Note: the PDK is modified. The flow below ran on IHP SG13G2 with a modified .lib file, in which the cells' delays, pin capacitances and power were randomly rescaled. The results are therefore not those of the original IHP SG13G2. The other PDK files (.lef, .gds, wire RC) are unchanged.

--- config.mk ---
export PLATFORM = ihp-sg13g2
export DESIGN_NAME = dcm_reset_sequencer
export DESIGN_NICKNAME = d
export VERILOG_FILES = /design/src/rtl/dcm_reset_pkg.sv /design/src/rtl/dcm_reset_channel.sv /design/src/rtl/dcm_reset_sequencer.sv
export SDC_FILE = /design/constraint.sdc
export NUM_CORES = 1
export LEC_CHECK = 0
export BUFFER_PORTS_ARGS = -buffer_cell sg13g2_buf_1
export CAP_MARGIN = 20
export CORE_ASPECT_RATIO = 0.8
export CORE_MARGIN = 20
export CORE_UTILIZATION = 50
export DETAILED_ROUTE_END_ITERATION = 10
export LIB_FILES = /design/modified/sg13g2_stdcell_typ_1p20V_25C.lib
export MAX_ROUTING_LAYER = Metal4
export PLACE_DENSITY = 0.82
export SYNTH_ARGS = -nofsm -noshare
export SYNTH_HDL_FRONTEND = slang
export SYNTH_HIERARCHICAL = 1
export SYNTH_SLANG_ARGS = --single-unit
--- constraint.sdc ---
create_clock -name CLK -period 1.2 [get_ports CLK]
set_input_delay 0.18 -clock CLK [delete_from_list [all_inputs] [get_ports CLK]]
set_output_delay 0.18 -clock CLK [all_outputs]
set_load 0.02 [all_outputs]
--- src/rtl/dcm_reset_pkg.sv ---
`default_nettype none
// ============================================================================
// Module   : dcm_reset_pkg
// Brief    : Shared state encoding and widths for the DCM reset sequencer.
// Revision : 1.0 - initial release
// ============================================================================
package dcm_reset_pkg;

  typedef enum logic [2:0] {
    ST_DELAY  = 3'd0,
    ST_PULSE  = 3'd1,
    ST_WAIT   = 3'd2,
    ST_LOCKED = 3'd3,
    ST_FAULT  = 3'd4
  } dcm_state_e;

  localparam int c_RETRY_W    = 4;
  localparam int c_SYNC_DEPTH = 2;

endpackage
`default_nettype wire

--- src/rtl/dcm_reset_channel.sv ---
`default_nettype none
// ============================================================================
// Module   : dcm_reset_channel
// Brief    : One DCM reset/lock channel: LOCKED synchroniser, FSM and counters.
// Revision : 1.0 - initial release
// ============================================================================
module dcm_reset_channel
  import dcm_reset_pkg::*;
#(
  parameter int STARTUP_DELAY = 11,
  parameter int RESET_WIDTH   = 4,
  parameter int LOCK_FILTER   = 8,
  parameter int LOCK_TIMEOUT  = 4096,
  parameter int MAX_RETRIES   = 3,
  parameter int CNT_WIDTH     = 16
) (
  input  logic                 CLK,
  input  logic                 RST,
  input  logic                 LOCKED,
  input  logic                 FORCE_RESET,
  output logic                 DCM_RESET,
  output logic                 CH_LOCKED,
  output logic                 LOCK_LOST,
  output logic                 FAULT,
  output logic [c_RETRY_W-1:0] RETRY_CNT
);

  localparam logic [CNT_WIDTH-1:0] c_DELAY_END   = CNT_WIDTH'(STARTUP_DELAY);
  localparam logic [CNT_WIDTH-1:0] c_PULSE_END   = CNT_WIDTH'(RESET_WIDTH - 1);
  localparam logic [CNT_WIDTH-1:0] c_FILTER_END  = CNT_WIDTH'(LOCK_FILTER);
  localparam logic [CNT_WIDTH-1:0] c_TIMEOUT_END = CNT_WIDTH'(LOCK_TIMEOUT);
  localparam logic [c_RETRY_W-1:0] c_RETRY_MAX   = c_RETRY_W'(MAX_RETRIES);
  localparam logic [c_RETRY_W-1:0] c_RETRY_SAT   = '1;

  // Initial values match the reset values so the block sequences with RST tied low.
  dcm_state_e              r_state     = ST_DELAY;
  logic [c_SYNC_DEPTH-1:0] r_sync      = '0;
  logic [CNT_WIDTH-1:0]    r_cnt       = '0;
  logic [CNT_WIDTH-1:0]    r_filt      = '0;
  logic [c_RETRY_W-1:0]    r_retry     = '0;
  logic [c_RETRY_W-1:0]    r_retry_cnt = '0;
  logic                    r_dcm_reset = 1'b0;
  logic                    r_ch_locked = 1'b0;
  logic                    r_lock_lost = 1'b0;
  logic                    r_fault     = 1'b0;

  dcm_state_e           w_state_next;
  logic [CNT_WIDTH-1:0] w_cnt_inc;
  logic [CNT_WIDTH-1:0] w_filt_inc;
  logic [CNT_WIDTH-1:0] w_cnt_next;
  logic [CNT_WIDTH-1:0] w_filt_next;
  logic [c_RETRY_W-1:0] w_retry_next;
  logic [c_RETRY_W-1:0] w_retry_cnt_next;
  logic                 w_lock_lost;
  logic                 w_locked_s;
  logic                 w_dcm_reset;
  logic                 w_ch_locked;
  logic                 w_fault;

  assign w_locked_s = r_sync[c_SYNC_DEPTH-1];
  assign w_cnt_inc  = r_cnt + 1'b1;
  assign w_filt_inc = r_filt + 1'b1;

  always_ff @(posedge CLK) begin
    if (RST) begin
      r_sync <= '0;
    end else begin
      r_sync <= {r_sync[c_SYNC_DEPTH-2:0], LOCKED};
    end
  end

  always_ff @(posedge CLK) begin
    if (RST) begin
      r_state     <= ST_DELAY;
      r_cnt       <= '0;
      r_filt      <= '0;
      r_retry     <= '0;
      r_retry_cnt <= '0;
      r_dcm_reset <= 1'b0;
      r_ch_locked <= 1'b0;
      r_lock_lost <= 1'b0;
      r_fault     <= 1'b0;
    end else begin
      r_state     <= w_state_next;
      r_cnt       <= w_cnt_next;
      r_filt      <= w_filt_next;
      r_retry     <= w_retry_next;
      r_retry_cnt <= w_retry_cnt_next;
      r_dcm_reset <= w_dcm_reset;
      r_ch_locked <= w_ch_locked;
      r_lock_lost <= w_lock_lost;
      r_fault     <= w_fault;
    end
  end

  // FORCE_RESET overrides every other event; the shared counter restarts on each state change.
  always_comb begin
    w_state_next     = r_state;
    w_cnt_next       = w_cnt_inc;
    w_filt_next      = '0;
    w_retry_next     = r_retry;
    w_retry_cnt_next = r_retry_cnt;
    w_lock_lost      = 1'b0;
    if (FORCE_RESET) begin
      w_state_next     = ST_PULSE;
      w_cnt_next       = '0;
      w_retry_next     = '0;
      w_retry_cnt_next = '0;
    end else begin
      case (r_state)
        ST_DELAY: begin
          if (r_cnt == c_DELAY_END) begin
            w_state_next = ST_PULSE;
            w_cnt_next   = '0;
          end
        end
        ST_PULSE: begin
          if (r_cnt == c_PULSE_END) begin
            w_state_next = ST_WAIT;
            w_cnt_next   = '0;
          end
        end
        ST_WAIT: begin
          w_filt_next = w_locked_s ? w_filt_inc : '0;
          if (w_locked_s && (w_filt_inc == c_FILTER_END)) begin
            w_state_next = ST_LOCKED;
            w_cnt_next   = '0;
            w_filt_next  = '0;
            w_retry_next = '0;
          end else if (w_cnt_inc == c_TIMEOUT_END) begin
            w_cnt_next  = '0;
            w_filt_next = '0;
            if (r_retry_cnt != c_RETRY_SAT) w_retry_cnt_next = r_retry_cnt + 1'b1;
            if (r_retry != c_RETRY_SAT) w_retry_next = r_retry + 1'b1;
            if ((MAX_RETRIES != 0) && (w_retry_next == c_RETRY_MAX)) begin
              w_state_next = ST_FAULT;
            end else begin
              w_state_next = ST_PULSE;
            end
          end
        end
        ST_LOCKED: begin
          w_cnt_next = '0;
          if (!w_locked_s) begin
            w_state_next = ST_PULSE;
            w_lock_lost  = 1'b1;
            w_retry_next = '0;
          end
        end
        ST_FAULT: begin
          w_cnt_next = '0;
        end
        default: begin
          w_state_next = ST_DELAY;
          w_cnt_next   = '0;
        end
      endcase
    end
  end

  // Outputs are decoded from the next state and registered, keeping DCM_RESET glitch-free.
  always_comb begin
    w_dcm_reset = (w_state_next == ST_PULSE);
    w_ch_locked = (w_state_next == ST_LOCKED);
    w_fault     = (w_state_next == ST_FAULT);
  end

  assign DCM_RESET = r_dcm_reset;
  assign CH_LOCKED = r_ch_locked;
  assign LOCK_LOST = r_lock_lost;
  assign FAULT     = r_fault;
  assign RETRY_CNT = r_retry_cnt;

endmodule
`default_nettype wire

--- src/rtl/dcm_reset_sequencer.sv ---
`default_nettype none
// ============================================================================
// Module   : dcm_reset_sequencer
// Brief    : Power-on/recovery reset sequencer for NUM_DCM clock managers.
// Revision : 1.0 - initial release
// ============================================================================
module dcm_reset_sequencer
  import dcm_reset_pkg::*;
#(
  parameter int NUM_DCM       = 2,
  parameter int STARTUP_DELAY = 11,
  parameter int RESET_WIDTH   = 4,
  parameter int LOCK_FILTER   = 8,
  parameter int LOCK_TIMEOUT  = 4096,
  parameter int MAX_RETRIES   = 3,
  parameter int CNT_WIDTH     = 16
) (
  input  logic                           CLK,
  input  logic                           RST,
  input  logic [NUM_DCM-1:0]             LOCKED,
  input  logic [NUM_DCM-1:0]             FORCE_RESET,
  output logic [NUM_DCM-1:0]             DCM_RESET,
  output logic [NUM_DCM-1:0]             CH_LOCKED,
  output logic                           ALL_LOCKED,
  output logic [NUM_DCM-1:0]             LOCK_LOST,
  output logic [NUM_DCM-1:0]             FAULT,
  output logic [NUM_DCM*c_RETRY_W-1:0]   RETRY_CNT
);

  logic r_all_locked = 1'b0;

  generate
    for (genvar gi = 0; gi < NUM_DCM; gi++) begin : g_ch
      dcm_reset_channel #(
        .STARTUP_DELAY (STARTUP_DELAY),
        .RESET_WIDTH   (RESET_WIDTH),
        .LOCK_FILTER   (LOCK_FILTER),
        .LOCK_TIMEOUT  (LOCK_TIMEOUT),
        .MAX_RETRIES   (MAX_RETRIES),
        .CNT_WIDTH     (CNT_WIDTH)
      ) u_channel (
        .CLK         (CLK),
        .RST         (RST),
        .LOCKED      (LOCKED[gi]),
        .FORCE_RESET (FORCE_RESET[gi]),
        .DCM_RESET   (DCM_RESET[gi]),
        .CH_LOCKED   (CH_LOCKED[gi]),
        .LOCK_LOST   (LOCK_LOST[gi]),
        .FAULT       (FAULT[gi]),
        .RETRY_CNT   (RETRY_CNT[gi*c_RETRY_W +: c_RETRY_W])
      );
    end
  endgenerate

  always_ff @(posedge CLK) begin
    if (RST) begin
      r_all_locked <= 1'b0;
    end else begin
      r_all_locked <= &CH_LOCKED;
    end
  end

  assign ALL_LOCKED = r_all_locked;

endmodule
`default_nettype wire

--- ihp-sg13g2_excerpts/config.mk ---
# From ihp-sg13g2/config.mk (excerpt)
# The design's config.mk overrides what is set with ?=.
export DONT_USE_CELLS += \
sg13g2_lgcp_1 \
sg13g2_sighold \
sg13g2_slgcp_1 \
sg13g2_dfrbp_2
export IO_PLACER_V ?= Metal2
export IO_PLACER_H ?= Metal3
export CORE_MARGIN ?= 17.5
export PLACE_DENSITY ?= 0.65
export MIN_ROUTING_LAYER    ?= Metal2
export MAX_ROUTING_LAYER    ?= Metal5
--- ihp-sg13g2_excerpts/tech.lef ---
# From ihp-sg13g2/lef/sg13g2_tech.lef (excerpt)
LAYER Metal2
  TYPE ROUTING ;
  DIRECTION VERTICAL ;
  PITCH 0.48 ;
  WIDTH 0.20 ;
END Metal2
LAYER Metal3
  TYPE ROUTING ;
  DIRECTION HORIZONTAL ;
  PITCH 0.42 ;
  WIDTH 0.20 ;
END Metal3
LAYER Metal4
  TYPE ROUTING ;
  DIRECTION VERTICAL ;
  PITCH 0.48 ;
  WIDTH 0.20 ;
END Metal4
LAYER Metal5
  TYPE ROUTING ;
  DIRECTION HORIZONTAL ;
  PITCH 0.42 ;
  WIDTH 0.20 ;
END Metal5
# From ihp-sg13g2/lef/sg13g2_stdcell.lef (excerpt)
SITE CoreSite
  CLASS CORE ;
  SIZE 0.48 BY 3.78 ;
END CoreSite
--- ihp-sg13g2_excerpts/setRC.tcl ---
# From ihp-sg13g2/setRC.tcl (excerpt)
# Resistance in kohm and capacitance in pF, per um of wire. Final timing uses extracted values instead.
set_layer_rc -layer Metal2 -resistance 2.53519E-03 -capacitance 1.69121E-04
set_layer_rc -layer Metal3 -resistance 1.54329E-03 -capacitance 1.82832E-04
set_layer_rc -layer Metal4 -resistance 6.31424E-04 -capacitance 1.66454E-04
set_layer_rc -layer Metal5 -resistance 6.84051E-04 -capacitance 8.57431E-05
set_wire_rc -signal -resistance 2.07259E-03 -capacitance 1.73072E-04
set_wire_rc -clock -resistance 2.48603E-03 -capacitance 1.44812E-04
--- ihp-sg13g2_excerpts/modified/cells.lib ---
/* modified .lib (not the original values) */
/* An excerpt, not the whole library; the values are the modified ones that the flow read. It holds,
   for a selection of cell families, the type with the most instances after synthesis (run 1). It
   also covers part of the worst setup path after layout (run 1). Delay tables are given for some
   arcs of that path, cut to the rows and columns near its slews and loads. Where several tables fit
   an arc's edges, the slowest sets its delay; tables that set no delay on this path are left out.
   Further tables are examples, with their first few index points only. Everything else is left out.
   */
/* /design/modified/sg13g2_stdcell_typ_1p20V_25C.lib (modified) */
library (sg13g2_stdcell_typ_1p20V_25C) {
  delay_model : table_lookup;
  capacitive_load_unit (1,pf);
  leakage_power_unit : "1pW";
  time_unit : "1ns";
  voltage_unit : "1V";
  nom_voltage : 1.2;
  power_lut_template (POWER_7x7ds1) {
    variable_1 : input_transition_time;
    variable_2 : total_output_net_capacitance;
  }
  lu_table_template (TIMING_DELAY_7x7ds1) {
    variable_1 : input_net_transition;
    variable_2 : total_output_net_capacitance;
  }
  power_lut_template (passive_POWER_7x1ds1) {
    variable_1 : input_transition_time;
  }
  cell (sg13g2_a21oi_1) {
    area : 9.072;
    cell_leakage_power : 153.399;
    pin (Y) {
      direction : "output";
      function : "!((A1*A2)+B1)";
    }
    pin (A1) {
      direction : "input";
      capacitance : 0.0036167;
    }
    pin (A2) {
      direction : "input";
      capacitance : 0.00365939;
    }
    pin (B1) {
      direction : "input";
      capacitance : 0.00345395;
    }
  }
  cell (sg13g2_a221oi_1) {
    area : 14.5152;
    pin (Y) {
      direction : "output";
      function : "!((A1*A2)+(B1*B2)+C1)";
      timing () {
        related_pin : "B1";
        timing_sense : negative_unate;
        timing_type : combinational;
        when : "(A1 * !A2 * B2 * !C1)";
        cell_rise (TIMING_DELAY_7x7ds1) {
          index_1 ("0.0186, 0.0966, 0.174");
          index_2 ("0.001, 0.0234, 0.039");
          values ( \
            "0.0878008, 0.272533, 0.399084", \
            "0.112337, 0.299874, 0.426974", \
            "0.130259, 0.323764, 0.451183" \
          );
        }
      }
    }
    pin (A1) {
      direction : "input";
      capacitance : 0.00355986;
    }
    pin (A2) {
      direction : "input";
      capacitance : 0.00360296;
    }
    pin (B1) {
      direction : "input";
      capacitance : 0.00350944;
    }
    pin (B2) {
      direction : "input";
      capacitance : 0.00362471;
    }
    pin (C1) {
      direction : "input";
      capacitance : 0.00342708;
    }
  }
  cell (sg13g2_and2_1) {
    area : 9.072;
    cell_leakage_power : 103.208;
    pin (X) {
      direction : "output";
      function : "(A*B)";
      timing () {
        related_pin : "A";
        timing_sense : positive_unate;
        timing_type : combinational;
        cell_rise (TIMING_DELAY_7x7ds1) {
          index_1 ("0.0186, 0.0966");
          index_2 ("0.001, 0.0234, 0.039");
          values ( \
            "0.0636456, 0.129679, 0.171634", \
            "0.0945477, 0.161515, 0.203397" \
          );
        }
      }
    }
    pin (A) {
      direction : "input";
      capacitance : 0.00259341;
    }
    pin (B) {
      direction : "input";
      capacitance : 0.00258684;
    }
  }
  cell (sg13g2_buf_1) {
    area : 7.2576;
    cell_leakage_power : 103.698;
    pin (X) {
      direction : "output";
      function : "A";
    }
    pin (A) {
      direction : "input";
      capacitance : 0.00194652;
    }
  }
  cell (sg13g2_buf_2) {
    area : 9.072;
    pin (X) {
      direction : "output";
      function : "A";
      timing () {
        related_pin : "A";
        timing_sense : positive_unate;
        timing_type : combinational;
        cell_fall (TIMING_DELAY_7x7ds1) {
          index_1 ("0.0186, 0.0966");
          index_2 ("0.001, 0.0468");
          values ( \
            "0.0512801, 0.102957", \
            "0.0817561, 0.134525" \
          );
        }
      }
    }
    pin (A) {
      direction : "input";
      capacitance : 0.00225256;
    }
  }
  cell (sg13g2_dfrbpq_1) {
    area : 48.9888;
    cell_leakage_power : 653.46;
    pin (Q) {
      direction : "output";
      function : "IQ";
      timing () {
        related_pin : "CLK";
        timing_sense : non_unate;
        timing_type : rising_edge;
        cell_rise (TIMING_DELAY_7x7ds1) {
          index_1 ("0.0186, 0.0966, 0.174");
          index_2 ("0.001, 0.0234");
          values ( \
            "0.106292, 0.150658", \
            "0.13184, 0.176597", \
            "0.149295, 0.19397" \
          );
        }
      }
    }
    pin (CLK) {
      direction : "input";
      capacitance : 0.00310204;
      internal_power () {
        rise_power (passive_POWER_7x1ds1) {
          index_1 ("0.0186, 0.0966, 0.174");
          values ( \
            "0.0111573, 0.0107671, 0.0107938" \
          );
        }
      }
    }
    pin (D) {
      direction : "input";
      capacitance : 0.00158997;
    }
    pin (RESET_B) {
      direction : "input";
      capacitance : 0.00569706;
    }
    ff (IQ,IQN) {
      clear : "RESET_B'";
      clocked_on : "CLK";
      next_state : "D";
    }
  }
  cell (sg13g2_inv_1) {
    area : 5.4432;
    cell_leakage_power : 55.4428;
    pin (Y) {
      direction : "output";
      function : "!(A)";
      timing () {
        related_pin : "A";
        timing_sense : negative_unate;
        timing_type : combinational;
        cell_rise (TIMING_DELAY_7x7ds1) {
          index_1 ("0.0186, 0.0966, 0.174");
          index_2 ("0.001, 0.0234, 0.039");
          values ( \
            "0.0189195, 0.0781051, 0.117886", \
            "0.0366467, 0.117189, 0.158555", \
            "0.0455026, 0.148148, 0.194338" \
          );
        }
      }
    }
    pin (A) {
      direction : "input";
      capacitance : 0.00246601;
    }
  }
  cell (sg13g2_mux2_1) {
    area : 18.144;
    cell_leakage_power : 231.559;
    pin (X) {
      direction : "output";
      function : "(!S*A0)+(S*A1)";
      timing () {
        related_pin : "A0";
        timing_sense : positive_unate;
        timing_type : combinational;
        cell_rise (TIMING_DELAY_7x7ds1) {
          index_1 ("0.0186, 0.0966");
          index_2 ("0.001, 0.0234, 0.039");
          values ( \
            "0.074652, 0.141382, 0.183326", \
            "0.108209, 0.175254, 0.217289" \
          );
        }
      }
    }
    pin (A0) {
      direction : "input";
      capacitance : 0.00258591;
    }
    pin (A1) {
      direction : "input";
      capacitance : 0.00268269;
    }
    pin (S) {
      direction : "input";
      capacitance : 0.00469679;
    }
  }
  cell (sg13g2_nand2_1) {
    area : 7.2576;
    cell_leakage_power : 109.682;
    pin (Y) {
      direction : "output";
      function : "!(A*B)";
    }
    pin (A) {
      direction : "input";
      capacitance : 0.00352083;
    }
    pin (B) {
      direction : "input";
      capacitance : 0.00363331;
    }
  }
  cell (sg13g2_nand4_1) {
    area : 10.8864;
    pin (Y) {
      direction : "output";
      function : "!(A*B*C*D)";
      timing () {
        related_pin : "C";
        timing_sense : negative_unate;
        timing_type : combinational;
        cell_fall (TIMING_DELAY_7x7ds1) {
          index_1 ("0.0186, 0.0966");
          index_2 ("0.001, 0.0234, 0.039");
          values ( \
            "0.0799816, 0.259685, 0.383417", \
            "0.105888, 0.289973, 0.414126" \
          );
        }
      }
    }
    pin (A) {
      direction : "input";
      capacitance : 0.00350266;
    }
    pin (B) {
      direction : "input";
      capacitance : 0.00367261;
    }
    pin (C) {
      direction : "input";
      capacitance : 0.00369547;
    }
    pin (D) {
      direction : "input";
      capacitance : 0.00365919;
    }
  }
  cell (sg13g2_nor2_1) {
    area : 7.2576;
    cell_leakage_power : 105.313;
    pin (Y) {
      direction : "output";
      function : "!(A+B)";
      internal_power () {
        related_pin : "B";
        rise_power (POWER_7x7ds1) {
          index_1 ("0.0186, 0.0966");
          index_2 ("0.001, 0.0234, 0.039");
          values ( \
            "0.00210409, 0.00249764, 0.0025", \
            "0.00202551, 0.00225905, 0.0022925" \
          );
        }
      }
    }
    pin (A) {
      direction : "input";
      capacitance : 0.00367922;
    }
    pin (B) {
      direction : "input";
      capacitance : 0.00353206;
    }
  }
  cell (sg13g2_nor4_2) {
    area : 21.7728;
    pin (Y) {
      direction : "output";
      function : "!(A+B+C+D)";
      timing () {
        related_pin : "C";
        timing_sense : negative_unate;
        timing_type : combinational;
        cell_rise (TIMING_DELAY_7x7ds1) {
          index_1 ("0.0186, 0.0966, 0.174");
          index_2 ("0.001, 0.0468, 0.078");
          values ( \
            "0.0603831, 0.241894, 0.363626", \
            "0.0760089, 0.259135, 0.381235", \
            "0.0865128, 0.275165, 0.397423" \
          );
        }
      }
    }
    pin (A) {
      direction : "input";
      capacitance : 0.00696824;
    }
    pin (B) {
      direction : "input";
      capacitance : 0.00691776;
    }
    pin (C) {
      direction : "input";
      capacitance : 0.00686319;
    }
    pin (D) {
      direction : "input";
      capacitance : 0.0066961;
    }
  }
  cell (sg13g2_o21ai_1) {
    area : 9.072;
    cell_leakage_power : 139.304;
    pin (Y) {
      direction : "output";
      function : "!((A1+A2)*B1)";
      timing () {
        related_pin : "A1";
        timing_sense : negative_unate;
        timing_type : combinational;
        cell_rise (TIMING_DELAY_7x7ds1) {
          index_1 ("0.0186, 0.0966");
          index_2 ("0.001, 0.0234, 0.039");
          values ( \
            "0.0588205, 0.196792, 0.291266", \
            "0.0839065, 0.225308, 0.320031" \
          );
        }
      }
    }
    pin (A1) {
      direction : "input";
      capacitance : 0.00276467;
    }
    pin (A2) {
      direction : "input";
      capacitance : 0.00273929;
    }
    pin (B1) {
      direction : "input";
      capacitance : 0.0026319;
    }
  }
  cell (sg13g2_or4_1) {
    area : 14.5152;
    cell_leakage_power : 151.413;
    pin (X) {
      direction : "output";
      function : "(A+B+C+D)";
      timing () {
        related_pin : "A";
        timing_sense : positive_unate;
        timing_type : combinational;
        cell_rise (TIMING_DELAY_7x7ds1) {
          index_1 ("0.0186, 0.0966, 0.174");
          index_2 ("0.001, 0.0234, 0.039");
          values ( \
            "0.0479605, 0.0974056, 0.128777", \
            "0.0785473, 0.127884, 0.159266", \
            "0.0996833, 0.149897, 0.181164" \
          );
        }
      }
    }
    pin (A) {
      direction : "input";
      capacitance : 0.00295015;
    }
    pin (B) {
      direction : "input";
      capacitance : 0.00284675;
    }
    pin (C) {
      direction : "input";
      capacitance : 0.0028094;
    }
    pin (D) {
      direction : "input";
      capacitance : 0.00271581;
    }
  }
  cell (sg13g2_tiehi) {
    area : 7.2576;
    cell_leakage_power : 51.6788;
    pin (L_HI) {
      direction : "output";
      function : "1";
    }
  }
  cell (sg13g2_xnor2_1) {
    area : 14.5152;
    pin (Y) {
      direction : "output";
      function : "!(A^B)";
      timing () {
        related_pin : "B";
        timing_sense : non_unate;
        timing_type : combinational;
        cell_fall (TIMING_DELAY_7x7ds1) {
          index_1 ("0.0966, 0.174");
          index_2 ("0.001, 0.0234");
          values ( \
            "0.0472714, 0.121497", \
            "0.058326, 0.143277" \
          );
        }
      }
    }
    pin (A) {
      direction : "input";
      capacitance : 0.00646506;
    }
    pin (B) {
      direction : "input";
      capacitance : 0.00585156;
    }
  }
  cell (sg13g2_xor2_1) {
    area : 14.5152;
    cell_leakage_power : 295.707;
    pin (X) {
      direction : "output";
      function : "(A^B)";
      internal_power () {
        related_pin : "B";
        rise_power (POWER_7x7ds1) {
          index_1 ("0.0186, 0.0966, 0.174");
          index_2 ("0.001, 0.0234, 0.039");
          values ( \
            "0.00756998, 0.00712394, 0.00689333", \
            "0.0068276, 0.00676847, 0.00661947", \
            "0.00666179, 0.00668436, 0.00657501" \
          );
        }
      }
    }
    pin (A) {
      direction : "input";
      capacitance : 0.00660706;
    }
    pin (B) {
      direction : "input";
      capacitance : 0.00590595;
    }
  }
}
The following results are with the modified .lib, not the original.
The excerpt's cells in the synthesized netlist (run 1):

Cells by type
* dfrbpq_1: count 97, area 4751.9 um^2
* nor2_1: count 85, area 616.9 um^2
* nand2_1: count 40, area 290.3 um^2
* xor2_1: count 30, area 435.5 um^2
* xnor2_1: count 27, area 391.9 um^2
* a21oi_1: count 25, area 226.8 um^2
* nand4_1: count 22, area 239.5 um^2
* inv_1: count 22, area 119.8 um^2
* buf_1: count 16, area 116.1 um^2
* o21ai_1: count 13, area 117.9 um^2
* and2_1: count 10, area 90.7 um^2
* or4_1: count 8, area 116.1 um^2
* buf_2: count 7, area 63.5 um^2
* a221oi_1: count 6, area 87.1 um^2
* mux2_1: count 3, area 54.4 um^2
* tiehi: count 3, area 21.8 um^2
* nor4_2: count 2, area 43.5 um^2
* other types (20): count 131, area 1433.2 um^2
* total: count 547, area 9217.0 um^2

Worst setup path after layout (run 1), arc by arc:

With extracted wires. A load is pins plus wire; the timer also models wire resistance, so a delay can differ from the table's value at that load.

* path kind: register -> register
* clock arrival at the launching flip-flop: 0.2281 ns

Arc by arc
* dfrbpq_1: timing arc CLK -> Q, transitions rise -> rise, wire delay to the input 0.0000 ns, input transition 0.0237 ns, fanout 4, load capacitance 0.0221 pF, arc delay 0.1496 ns, arrival at the output 0.3777 ns
* nand4_1: timing arc C -> Y, transitions rise -> fall, wire delay to the input 0.0001 ns, input transition 0.0657 ns, fanout 2, load capacitance 0.0129 pF, arc delay 0.1925 ns, arrival at the output 0.5704 ns
* nor4_2: timing arc C -> Y, transitions fall -> rise, wire delay to the input 0.0002 ns, input transition 0.1732 ns, fanout 1, load capacitance 0.0092 pF, arc delay 0.1202 ns, arrival at the output 0.6908 ns
* xnor2_1: timing arc B -> Y, transitions rise -> fall, wire delay to the input 0.0001 ns, input transition 0.0980 ns, fanout 2, load capacitance 0.0118 pF, arc delay 0.0833 ns, arrival at the output 0.7742 ns
* buf_1: timing arc A -> X, transitions fall -> fall, wire delay to the input 0.0001 ns, input transition 0.0605 ns, fanout 3, load capacitance 0.0122 pF, arc delay 0.0825 ns, arrival at the output 0.8568 ns
* buf_2: timing arc A -> X, transitions fall -> fall, wire delay to the input 0.0001 ns, input transition 0.0395 ns, fanout 7, load capacitance 0.0379 pF, arc delay 0.1007 ns, arrival at the output 0.9576 ns
* nand3_1: timing arc A -> Y, transitions fall -> rise, wire delay to the input 0.0007 ns, input transition 0.0592 ns, fanout 2, load capacitance 0.0068 pF, arc delay 0.0576 ns, arrival at the output 1.0158 ns
* nand3_1: timing arc A -> Y, transitions rise -> fall, wire delay to the input 0.0001 ns, input transition 0.0575 ns, fanout 2, load capacitance 0.0107 pF, arc delay 0.1192 ns, arrival at the output 1.1351 ns
* a221oi_1: timing arc B1 -> Y, transitions fall -> rise, wire delay to the input 0.0001 ns, input transition 0.1130 ns, fanout 1, load capacitance 0.0039 pF, arc delay 0.1406 ns, arrival at the output 1.2758 ns

* data arrival time: 1.2759 ns
* data required time: 1.3299 ns
* path slack: 0.0540 ns

The following results are with the modified .lib, not the original.
==> results of run 1 <==
-- stage by stage --
| step | util (%) | cells | worst slack, ns | setup TNS (ns) | instance area [um^2] |
|---|---|---|---|---|---|
| global route | 63.2 | 726 | -0.0357 | -0.0908 | 11200 |
| global placement | 57.0 | 684 | 0.0209 | 0 | 10100 |
| detailed placement | 57.0 | 684 | -0.0276 | -0.238 | 10100 |
| CTS | 62.5 | 718 | 0.0101 | 0 | 11100 |
| finish | 63.2 | 726 | 0.0540 | 0 | 11200 |
| floorplan | - | 641 | 0.00867 | 0 | 9900 |
-- cells by family (layout without fill, tap and decap cells) --
group / Yosys count / in the layout / share of synthesized area (%)
simple gates: 285 / 285 / 28.1
xor+xnor: 57 / 57 / 8.98
compound gates: 51 / 51 / 5.59
mux: 3 / 3 / 0.591
flops: 97 / 97 / 51.6
other cells: 3 / 97 / 0.236
buf+inv: 51 / 136 / 4.92
-- cells in the mapped netlist --
| library cell | count |
|---|---|
| sg13g2_buf_1 | 16 |
| sg13g2_dfrbpq_1 | 97 |
| sg13g2_nand2b_1 | 10 |
| sg13g2_nor3_1 | 21 |
| sg13g2_a22oi_1 | 4 |
| sg13g2_nand4_1 | 22 |
| sg13g2_inv_1 | 22 |
| sg13g2_a21o_1 | 2 |
| sg13g2_mux2_1 | 3 |
| sg13g2_and3_1 | 7 |
| sg13g2_or3_1 | 3 |
| sg13g2_xor2_1 | 30 |
| sg13g2_or2_1 | 6 |
| sg13g2_nor2_2 | 1 |
| sg13g2_buf_2 | 7 |
| sg13g2_and4_1 | 8 |
| sg13g2_a221oi_1 | 6 |
| sg13g2_or4_1 | 8 |
| sg13g2_and3_2 | 1 |
| sg13g2_and2_1 | 10 |
| sg13g2_nor4_1 | 11 |
| sg13g2_buf_16 | 1 |
| sg13g2_nand3_1 | 33 |
| sg13g2_nand3b_1 | 3 |
| sg13g2_nor3_2 | 1 |
| sg13g2_nand2_1 | 40 |
| sg13g2_nor2_1 | 85 |
| sg13g2_a21oi_2 | 1 |
| sg13g2_o21ai_1 | 13 |
| sg13g2_buf_8 | 4 |
| sg13g2_nand2_2 | 1 |
| sg13g2_nor2b_1 | 12 |
| sg13g2_tiehi | 3 |
| sg13g2_buf_4 | 1 |
| sg13g2_a21oi_1 | 25 |
| sg13g2_xnor2_1 | 27 |
| sg13g2_nor4_2 | 2 |
-- final cells by class --
type | instances | area [um^2]
timing repair buffer | 82 | 610
clock buffer | 32 | 967
inverter | 22 | 120
tie | 97 | 704
fill | 876 | 6520
sequential | 97 | 4750
multi-input combinational | 396 | 4040
-- worst max-delay path by stage --
stage | cells past startpoint | end | slack, ns
2_1_floorplan | 8 | g_ch[1].u_channel/r_cnt[6] | 0.009
3_3_place_gp | 7 | g_ch[1].u_channel/r_filt[10] | 0.02
3_5_place_dp | 7 | g_ch[1].u_channel/r_filt[5] | -0.03
4_1_cts | 7 | g_ch[0].u_channel/r_retry[3] | 0.01
5_1_grt | 7 | g_ch[1].u_channel/RETRY_CNT[3] | -0.04
6_report | 8 | g_ch[1].u_channel/DCM_RESET | 0.05
-- sequential cells by signal, summed over array words and instances, names as in the netlist --
| name | count |
|---|---|
| g_ch.u_channel/r_state | 6 |
| g_ch.u_channel/CH_LOCKED | 2 |
| g_ch.u_channel/r_retry | 8 |
| g_ch.u_channel/r_filt | 32 |
| g_ch.u_channel/RETRY_CNT | 8 |
| g_ch.u_channel/r_sync | 4 |
| ALL_LOCKED | 1 |
| g_ch.u_channel/r_cnt | 32 |
| g_ch.u_channel/LOCK_LOST | 2 |
| g_ch.u_channel/DCM_RESET | 2 |
-- metal layers --
metal / vias to the layer above / part of all wire (%)
Metal5: - / 0
Metal3: 87 / 41
Metal4: 0 / 2.7
Metal1: 2193 / -
Metal2: 1773 / 56
-- timing repair --
action | CTS | global route
gates cloned | 0 | 0
endpoints found under the setup margin | 16 | 26
pin swaps | 1 | 8
resized for setup | 0 | 8
hold endpoints to repair | 0 | 0
setup buffers | 2 | 8
-- power by group through the flow --
stage / combinational, mW / clock [mW] / sequential [mW]
3_5_place_dp: 0.132 / 0 / 4.50
5_1_grt: 0.159 / 3.03 / 4.47
2_1_floorplan: 0.102 / 0 / 4.50
3_3_place_gp: 0.128 / 0 / 4.50
4_1_cts: 0.133 / 2.90 / 4.47
6_report: 0.141 / 2.85 / 4.47
==> results.md, run 1 <==
Status:
- The flow ran to the end, but the final reports show violations.
- The final reports fail on max-fanout violations.

Critical path:
- STA classifies the critical path startpoint as a flop.
- The arrival time at the worst endpoint is 1.28 ns.
- The slowest stage of the critical path is the sg13g2_nand4_1 cell.
- The critical path starts at g_ch[1].u_channel/r_filt[5].
- The endpoint required time on the critical path is 1.33 ns.
- The most numerous cell type found on the critical path is sg13g2_nand3_1.
- The maximum fanout along the worst path is 7.
- The kind of critical path is reg2reg.
- The worst register-to-register path begins at g_ch[1].u_channel/r_filt[5].
- The largest single stage delay on the critical path is 0.19 ns.
- The terminus of the critical flop-to-flop path is g_ch[1].u_channel/DCM_RESET.
- Across all register-to-register paths, the minimum setup slack is 0.05 ns.
- The number of buffers and inverters on the critical path is 2.
- The worst setup path is captured at a flop.
- The signal on the critical path passes through nand4_1 -> nor4_2 -> xnor2_1 -> buf_1 -> buf_2 -> nand3_1 -> nand3_1 -> a221oi_1.
- The worst register-to-register path has a depth of 8.
- The cell type group with the largest total delay on the critical path is simple AND/OR/NAND/NOR gates.

Worst hold path:
- The end of the worst hold path is g_ch[0].u_channel/r_sync[0].
- The startpoint identified for the worst hold timing path is LOCKED[0].
- The min-delay analysis places its worst path in the category in2reg.
- The hold-critical path depth is 2.

Global route:
- The aggregate global-route resource usage is 9.06%.
- Global routing consumed, on the Metal2 layer, 17.1% of the routing resources.
- The initial antenna violation count came to 0.
- The pin count of the biggest net entering global routing is 17.
- For this run, global-route usage on Metal4 was measured as 0.0870%.
- The busiest metal layer after global routing is Metal2.
- The number of global-route vias before repair is 4054.
- The sum of overflow across all layers after global routing is 0.
- The first-pass GRT wire length is 23700 um.
- The Metal3 track demand over resource in global routing is 9.79%.

Die:
- For this configuration, the core starts out at a cell density of 52.0%.
- The die covers 31000 um^2.
- The horizontal die dimension is 192 um.
- The tap cell count is 0.
- The number of rows created at floorplan is 31.
- The count of pins on the block boundary is 23.
- The core region is 17700 um^2.
- From bottom edge to top edge, the die measures 161 um.

Power and ir drop:
- In this run the static leakage power is 453 nW.
- The total net switching power is 1.12 mW.
- The areal power density over the cells is 666 nW/um^2.
- The logic gate share of total power is 1.9%.
- Per report_power, the sequential group accounts for 59.9% of the total.
- The switching share of total power is 15.0%.
- The total power of the final layout is 7.46 mW.
- The clock network accounts for 38.2% of the total power.
- The peak supply drop is 7.06 mV.
- The cell-internal power is 6.33 mW.

Layout:
- Leaving out fill and tap cells, the most frequent cells in the layout are sg13g2_dfrbpq_1, sg13g2_tiehi, sg13g2_nor2_1.
- The layout overhead on the synthesized area is 21.5%.
- 0 antenna diodes ended up in the layout.
- Of the cells placed in the final design, the portion with a size suffix greater than 1 is 7.44%.
- The count of nets after finishing is 719.

Logic synthesis:
- Yosys printed 5 warnings.
- The cell accounting for the most synthesized area is sg13g2_dfrbpq_1.
- In this run the biggest area consumer among cell types represents 51.6% of the synthesized area.
- Ranked by total cell area, the synthesized netlist is headed by sg13g2_dfrbpq_1, sg13g2_nor2_1, sg13g2_xor2_1, sg13g2_xnor2_1, sg13g2_nand3_1.
- In this run, distinct cell masters in the synthesized netlist total 37.
- Each instance of the synthesized netlist takes up on average 16.9 um^2.
- Synthesis inferred 97 register bits.
- Summing the sequential cell areas from Yosys gives 51.6% of the chip area.
- The cell count after synthesis is 547.
- The synthesized cell area is 9220 um^2.

Placed design:
- Routability-driven placement finished with a final weighted congestion of 0.592.
- Buffers placed on the I/O ports in this run total 22.
- The HPWL after detailed placement is 11100 um.

Run:
- The max-capacitance violation count is 0.

Timing:
- The final number of max-transition violations is 0.
- The number of hold violations in the final report came to 0.
- The number of max-fanout violations in the final report is 1.
- The clock arrives with 0.00398 ns of skew.
- The minimum hold slack is 0.0596 ns.
- The slew at the pin closest to its max-slew limit is 0.193 ns.
- Static timing analysis puts the maximum clock frequency at 873 MHz.
- The number of setup violations in the final report is 0.
- The shortest clock period the worst path allows after layout is 1.15 ns.
- Headroom to the max-slew limit came out at 92.3%.
- The final critical path takes up 95.5% of the cycle.

Clocking:
- The clock tree from TritonCTS is built.
- For the worst-skew pair, the clock arrives at the later sink with an insertion delay of 0.23 ns.
- No sink is reached through more buffers than the 2 on the longest clock path.
- The number of levels in the clock H-tree is 4.
- In this run, post-CTS hold repair placed 0 buffers.
- The number of clock sinks is 97.
- The number of buffers created by CTS is 17.
- The buffer cell driving the clock tree root is sg13g2_buf_8.
- After clock tree synthesis, the clock-pin slew on the worst setup and hold paths is 0.02 ns.

Route:
- Summing over every cut layer, the via total after detailed routing is 4053.
- In the final routing, the length of wire on Metal2 measures 8210 um.
- In this run, the number of DRC markers left after iteration 0 of detailed routing was 232.
- The routed design has 14600 um of wire.
- After detailed routing, the number of vias per cell comes to 5.58.
- The number of nets with antenna violations after detailed routing is 0.
- The Metal3 wire length is 5990 um.
- After detailed routing, the number of remaining DRC violations is 0.
- The first-pass iteration count of the detailed router is 4.
- In the detailed route, the total length drawn on Metal4 is 397 um.
- After detailed routing, the average wire length per cell comes to 20.1 um.
(Power assumes the default switching activity.)
==> run 2: changes to the inputs <==
- CELL_PAD_IN_SITES_DETAIL_PLACEMENT: unset -> 1
- CELL_PAD_IN_SITES_GLOBAL_PLACEMENT: unset -> 1
- PLACE_DENSITY: 0.82 -> 0.92
- clock period: 1.2 -> 1.1 ns (I/O delays scaled with it)
The following results are with the modified .lib, not the original.
==> results.md, run 2 (synthesized netlist as in run 1, its figures left out) <==
Critical path:
- The logic depth of the worst register-to-register path is 9 (+1).
- The endpoint required time on the critical path is 1.24 ns (-0.09 ns).
- The startpoint identified for the worst register-to-register timing path is g_ch[1].u_channel/r_filt[0].
- The kind of critical path is reg2reg.
- The terminus of the critical flop-to-flop path is g_ch[1].u_channel/r_retry[2].
- The arrival time at the worst endpoint is 1.31 ns (+0.03 ns).
- The type of destination of the critical path is a flop.
- The cell type group with the largest total delay on the critical path is simple AND/OR/NAND/NOR gates.
- The signal on the critical path passes through nand4_1 -> nor4_2 -> xnor2_1 -> buf_2 -> buf_8 -> buf_1 -> a21o_1 -> or3_1 -> a22oi_1.
- The flop-to-flop setup slack is -0.07 ns (-0.12 ns).
- The start point of the critical path is g_ch[1].u_channel/r_filt[0].
- The kind of launch point of the worst setup path is a flop.
- The number of buffers and inverters on the critical path was 3 (+1).
- The delay contributed by the slowest stage of the critical path came to 0.20 ns (about the same).
- The maximum fanout along the worst path is 8 (+1).
- The slowest stage cell on the critical path is sg13g2_nand4_1.

Global route:
- The initial antenna violation count is 0 (unchanged).
- The pin count of the biggest net entering global routing was 17 (unchanged).
- The sum of overflow across all layers after global routing is 0 (unchanged).
- The number of global-route vias before repair is 4663 (+15%).
- The first-pass GRT wire length is 30700 um (+30%).
- The aggregate global-route resource usage was 11.9% (+2.8 points).

Placed design:
- The number of placed instances, taps included was 716 (+4.7%).
- The post-detailed-placement cell area is 10400 um^2 (+2.7%).
- The number of buffer cells added on primary ports is 22 (unchanged).
- The worst setup slack before clock tree synthesis is -0.131 ns (-0.103 ns).
- The routability congestion estimate is 0.591 (-0.15%).
- The estimated wirelength of the detail-placed design was 13700 um (+23%).

Power and ir drop:
- The peak supply drop is 24.3 mV (+240%).
- The total net switching power came to 1.31 mW (+17%).
- The areal power density over the cells is 687 nW/um^2 (+3.2%).
- The switching share of total power is 15.9% (+0.88 points).
- The sequential power share is 59.2% (-0.7 points).
- The logic gate share of total power came to 2.2% (+0.3 points).
- The cell leakage power came to 336 nW (-26%).
- The share of power burned in the clock network is 38.6% (+0.4 points).
- The cell-internal power is 6.91 mW (+9.2%).

Worst hold path:
- The worst hold path terminates at g_ch[1].u_channel/r_sync[0].
- The startpoint of the tightest hold check path is LOCKED[1].
- The type of the tightest min-delay check is in2reg.
- The hold-critical path depth was 2 (unchanged).

Route:
- The average vias per placed instance was 6.13 (+9.7%).
- The average routed wire per standard cell is 28.4 um (+41%).
- The initial detailed-routing violation count is 406 (+75%).
- The detailed-route wire length came to 22500 um (+54%).
- The Metal4 wire length was 1320 um (+230%).
- The number of nets with antenna violations after detailed routing came to 0 (unchanged).
- The detailed-routing wirelength on Metal2 is 13000 um (+58%).
- The total vias in the final route was 4852 (+20%).
- The first-pass iteration count of the detailed router is 5 (+1).
- The number of remaining DRC errors is 0 (unchanged).
- The Metal3 wire length is 8190 um (+37%).

Layout:
- The final standard cell utilization of the core is 67.6% (+4.4 points).
- The top cell types in the final layout, fill and taps aside, are sg13g2_buf_1, sg13g2_tiehi, sg13g2_dfrbpq_1.
- In the final layout, the registers with the most flip-flops are g_ch.u_channel/r_cnt: 32 flops, g_ch.u_channel/r_filt: 32 flops.
- The count of antenna diodes in the layout came to 0 (unchanged).
- The final non-filler cell total is 792 (+9.1%).
- Leaving out fill and tap cells, the most frequent cell in the layout is sg13g2_buf_1.
- The filler cell count is 1147 (+31%).
- The final instance area is 12000 um^2 (+6.9%).
- The ratio of cells with drive above 1 in the final layout came to 13.8% (+6.3 points).
- The layout overhead on the synthesized area is 29.9%.
- The count of nets after finishing is 785 (+9.2%).

Die:
- The area of the die was 31000 um^2 (unchanged).
- The number of rows created at floorplan is 31 (unchanged).
- The horizontal die dimension came to 192 um (unchanged).
- The y dimension of the die is 161 um (unchanged).
- The count of pins on the block boundary is 23 (unchanged).
- The initial standard-cell utilization of the core is 52.0% (unchanged).
- The tap cell count is 0 (unchanged).
- The core area came to 17700 um^2 (unchanged).

Timing:
- The worst clock skew on the final layout was 0.00528 ns (+0.00130 ns).
- The number of max-fanout violations in the final report is 1 (unchanged).
- The maximum achievable frequency is 854 MHz (-2.1%).
- The final number of max-transition violations is 0 (unchanged).
- The shortest clock period the worst path allows after layout is 1.17 ns (+0.0246 ns).
- The final worst slack is -0.0706 ns (-0.125 ns).
- The minimum hold slack is 0.0422 ns (-0.0174 ns).
- The number of setup violations in the final report is 10 (+10).
- The final cycle utilization of the critical path was 106% (+11 points).
- The number of hold violations in the final report is 0 (unchanged).
- Setup repair after global routing could not meet its margin everywhere.
- The slew at the pin closest to its max-slew limit came to 0.207 ns (+0.0143 ns).
- The normalized max-slew margin came to 91.7% (-0.57 points).

Clocking:
- The clock insertion delay at the later pin of the skew report is 0.23 ns (about the same).
- The buffer levels on the longest clock path is 2 (unchanged).
- The count of hold buffers inserted by post-cts repair is 0 (unchanged).
- CTS placed an instance of sg13g2_buf_8 at the clock tree root.
- The number of levels in the clock H-tree is 4 (unchanged).
- The number of clock sinks is 97 (unchanged).
- TritonCTS built the clock tree.
- The clock transition at the registers of the reported paths is 0.02 ns (about the same).
- The number of buffers created by CTS was 17 (unchanged).

Run:
- The max-capacitance violation count is 0 (unchanged).

Status:
- The final reports fail on max-fanout violations, negative setup slack.
- The run finished, with violations left.
==> run 2: changes by cell type in the layout (fill, tap and decap cells not counted), moves of 4 or more <==
cell | previous run | this run
sg13g2_buf_1 | 74 | 117
sg13g2_buf_2 | 8 | 22
sg13g2_buf_8 | 1 | 5
sg13g2_dfrbpq_1 | 97 | 90
sg13g2_dfrbpq_2 | 0 | 7
sg13g2_nor2_1 | 85 | 69
sg13g2_nor2_2 | 1 | 17
==> run 2: layout make-up <==
class | instances | area (um^2) | area share, %
Timing Repair Buffer | 148 | 1280 | 10.7
Multi-Input combinational cell | 396 | 4140 | 34.6
Inverter | 22 | 120 | 1.00
Sequential cell | 97 | 4760 | 39.8
Clock buffer | 32 | 967 | 8.08
Tie cell | 97 | 704 | 5.88
==> run 2: what timing repair did <==
action / 4_1_cts / 5_1_grt
pin swaps: 11 / 33
setup endpoints to repair: 32 / 64
gates cloned: 0 / 0
endpoints found under the hold margin: 0 / 0
setup buffers: 12 / 34
resized for setup: 6 / 52
==> run 2: per-stage QoR <==
stage          power, mW  setup TNS (ns)
6_report            8.23          -0.426
4_1_cts             8.21         -0.0714
3_3_place_gp        5.05         -0.0260
5_1_grt             8.41           -2.91
2_1_floorplan       5.02           -1.28
3_5_place_dp        5.06           -1.06
==> run 2: power by group through the flow <==
stage / Combinational, mW / Clock (mW) / Sequential (mW)
finish: 0.182 / 3.17 / 4.87
floorplan: 0.111 / 0 / 4.91
global placement: 0.149 / 0 / 4.90
CTS: 0.159 / 3.18 / 4.87
global route: 0.201 / 3.34 / 4.87
detailed placement: 0.157 / 0 / 4.90
==> run 2: worst max-delay path by stage <==
| stage | end | cells after the start |
|---|---|---|
| after floorplan | g_ch[1].u_channel/r_cnt[6] | 8 |
| after global placement | g_ch[0].u_channel/r_retry[3] | 7 |
| after detailed placement | g_ch[0].u_channel/r_retry[3] | 7 |
| after CTS | g_ch[0].u_channel/r_retry[3] | 8 |
| after global routing | g_ch[1].u_channel/DCM_RESET | 7 |
| final | g_ch[1].u_channel/r_retry[2] | 9 |
==> run 2: worst reg2reg max path, stage by stage (launching register included) <==
cell	delay (ns)
sg13g2_dfrbpq_2	0.13
sg13g2_nand4_1	0.20
sg13g2_nor4_2	0.12
sg13g2_xnor2_1	0.10
sg13g2_buf_2	0.09
sg13g2_buf_8	0.07
sg13g2_buf_1	0.07
sg13g2_a21o_1	0.11
sg13g2_or3_1	0.11
sg13g2_a22oi_1	0.09
==> run 2: layer usage <==
layer	part of all wire, %	track usage, %	vias up
Metal5	0	-	-
Metal4	5.9	0.319	0
Metal3	36	11.2	199
Metal2	58	24.4	2327
Metal1	-	-	2326
==> run 3: changes to the inputs <==
- PLACE_DENSITY: 0.92 -> 0.89
The following results are with the modified .lib, not the original.
==> results.md, run 3 (synthesized netlist as in run 1, its figures left out) <==
Die:
- The number of rows created at floorplan is 31 (unchanged).
- The initial standard-cell utilization of the core is 52.0% (unchanged).
- The area of the die is 31000 um^2 (unchanged).
- The horizontal die dimension is 192 um (unchanged).
- The core area is 17700 um^2 (unchanged).
- The tap cell count is 0 (unchanged).
- The count of pins on the block boundary came to 23 (unchanged).
- The y dimension of the die was 161 um (unchanged).

Route:
- The initial detailed-routing violation count is 335 (-17%).
- The number of nets with antenna violations after detailed routing is 0 (unchanged).
- The average routed wire per standard cell is 28.3 um (-0.46%).
- The average vias per placed instance was 6.13 (about the same).
- The detailed-route wire length is 22600 um (+0.67%).
- The first-pass iteration count of the detailed router is 4 (-1).
- The number of remaining DRC errors was 0 (unchanged).
- The total vias in the final route is 4911 (+1.2%).

Layout:
- The filler cell count is 1117 (-2.6%).
- The count of nets after finishing is 794 (+1.1%).
- Relative to the synthesized area, the layout overhead comes to 32.3%.
- In the final layout, the registers with the most flip-flops are g_ch.u_channel/r_cnt: 32 flops, g_ch.u_channel/r_filt: 32 flops.
- The most common cell after layout, fill and taps aside is sg13g2_buf_1.
- In the layout the commonest cells are sg13g2_buf_1, sg13g2_tiehi, sg13g2_dfrbpq_1.
- The ratio of cells with drive above 1 in the final layout is 18.2% (+4.5 points).
- The final instance area is 12200 um^2 (+1.8%).
- The count of antenna diodes in the layout is 0 (unchanged).
- The final non-filler cell total was 801 (+1.1%).

Power and ir drop:
- The logic gate share of total power is 2.5% (+0.3 points).
- The share of power burned in the clock network is 38.4% (-0.2 points).
- The cell-internal power is 6.93 mW (+0.20%).
- The total power of the final layout is 8.23 mW (about the same).
- The areal power density over the cells came to 675 nW/um^2 (-1.7%).
- The switching share of total power was 15.8% (-0.11 points).
- The sequential power share is 59.2% (about the same).
- The cell leakage power came to 332 nW (-0.93%).
- The peak supply drop was 7.07 mV (-71%).
- The total net switching power is 1.30 mW (-0.60%).

Placed design:
- The number of placed instances, taps included is 730 (+2.0%).
- The estimated wirelength of the detail-placed design was 13000 um (-5.0%).
- The number of buffer cells added on primary ports is 22 (unchanged).
- The post-detailed-placement cell area was 10500 um^2 (+0.93%).
- The routability congestion estimate is 0.595 (+0.69%).

Timing:
- The final number of max-transition violations is 0 (unchanged).
- The final cycle utilization of the critical path came to 109% (+2.5 points).
- The final worst slack was -0.0984 ns (-0.0278 ns).
- The worst clock skew on the final layout is 0.00398 ns (-0.00130 ns).
- The maximum achievable frequency is 834 MHz (-2.3%).
- The number of hold violations in the final report was 0 (unchanged).
- The number of setup violations in the final report came to 42 (+32).
- Setup repair after global routing could not meet its margin everywhere.
- The normalized max-slew margin came to 90.8% (-0.90 points).
- The minimum hold slack is 0.0433 ns (+0.00111 ns).
- The shortest clock period the worst path allows after layout is 1.20 ns (+0.0278 ns).
- The number of max-fanout violations in the final report is 1 (unchanged).
- The slew at the pin closest to its max-slew limit was 0.230 ns (+0.0225 ns).
- The setup TNS after final layout is -2.62 ns (-2.19 ns).

Critical path:
- The delay contributed by the slowest stage of the critical path is 0.21 ns (about the same).
- The type of destination of the critical path is a flop.
- On the critical path, the stage with the largest delay is an instance of sg13g2_a221oi_1.
- The arrival time at the worst endpoint is 1.32 ns (about the same).
- The worst setup path is launched from a flop.
- The endpoint required time on the critical path is 1.22 ns (-0.02 ns).
- The maximum fanout along the worst path came to 4 (-4).
- Walking the worst path, the cells encountered are nand4_1 -> buf_2 -> nor4_2 -> xnor2_1 -> buf_2 -> buf_1 -> nand3_1 -> nand3_1 -> a221oi_1.
- The critical path is of the reg2reg type.

Clocking:
- The buffer levels on the longest clock path is 2 (unchanged).
- The count of hold buffers inserted by post-cts repair came to 0 (unchanged).
- The buffer cell driving the clock tree root is sg13g2_buf_8.
- The number of clock sinks is 97 (unchanged).
- TritonCTS built the clock tree.
- The clock insertion delay at the later pin of the skew report came to 0.23 ns (about the same).
- The clock transition at the registers of the reported paths came to 0.02 ns (about the same).
- The number of buffers created by CTS is 17 (unchanged).
- The number of levels in the clock H-tree is 4 (unchanged).

Global route:
- The initial antenna violation count is 0 (unchanged).
- The first-pass GRT wire length is 32300 um (+5.1%).
- The pin count of the biggest net entering global routing is 17 (unchanged).
- The sum of overflow across all layers after global routing came to 0 (unchanged).
- The number of global-route vias before repair is 4855 (+4.1%).
- The aggregate global-route resource usage is 12.5% (+0.57 points).

Status:
- The checks that failed: max-fanout violations, negative setup slack.
- The run finished, with violations left.

Run:
- The max-capacitance violation count is 0 (unchanged).

Worst hold path:
- The path class of the tightest hold or removal check is in2reg.
[run 3: timing repair]
item                       CTS  global route
setup buffers               26            25
setup endpoints to repair   28            90
gates resized for setup     14            88
pin swaps                   15            55
[run 3: cell type report]
type	count	area (um^2)	area share, %
sequential	97	4770	39.1
multi-input combinational	396	4220	34.6
timing repair buffer	157	1420	11.6
clock buffer	32	967	7.93
tie	97	704	5.77
inverter	22	120	0.982
[run 3: worst max-delay path, delay by kind of cell, from the launching register on]
kind | cells | cell delay, ns
AND/OR/NAND/NOR | 4 | 0.40
XOR/XNOR | 1 | 0.08
buffers and inverters | 3 | 0.25
flip-flops | 1 | 0.15
AO/OA/AOI/OAI | 1 | 0.21
[run 3: per-stage QoR]
step | setup WS [ns] | utilization, %
finish | -0.0984 | 68.8
global route | -0.167 | 68.8
CTS | -0.0364 | 65.9
detailed placement | -0.0938 | 59.1
global placement | -0.0302 | 59.1
floorplan | -0.0886 | -
[run 3: worst paths after layout]
path	startpoint	endpoint	slack, ns	depth (start not counted)
setup reg to reg	g_ch[1].u_channel/r_filt[6]	g_ch[1].u_channel/DCM_RESET	-0.1	9
setup / recovery	g_ch[1].u_channel/r_filt[6]	g_ch[1].u_channel/DCM_RESET	-0.1	9
hold / removal	LOCKED[1]	g_ch[1].u_channel/r_sync[0]	0.04	2
hold reg to reg	g_ch[0].u_channel/r_sync[0]	g_ch[0].u_channel/r_sync[1]	0.18	1
[run 3: routing by layer]
metal | wire (um) | vias up | GRT usage [%]
Metal1 | - | 2340 | -
Metal5 | 0 | - | -
Metal4 | 1290 | 0 | 0.449
Metal3 | 8660 | 203 | 12.4
Metal2 | 12700 | 2368 | 24.6
[run 3: power by group through the flow]
stage	clock, mW	sequential [mW]	combinational (mW)
floorplan	0	4.91	0.111
global placement	0	4.90	0.151
detailed placement	0	4.90	0.156
CTS	3.18	4.87	0.161
global route	3.33	4.87	0.225
finish	3.16	4.87	0.204
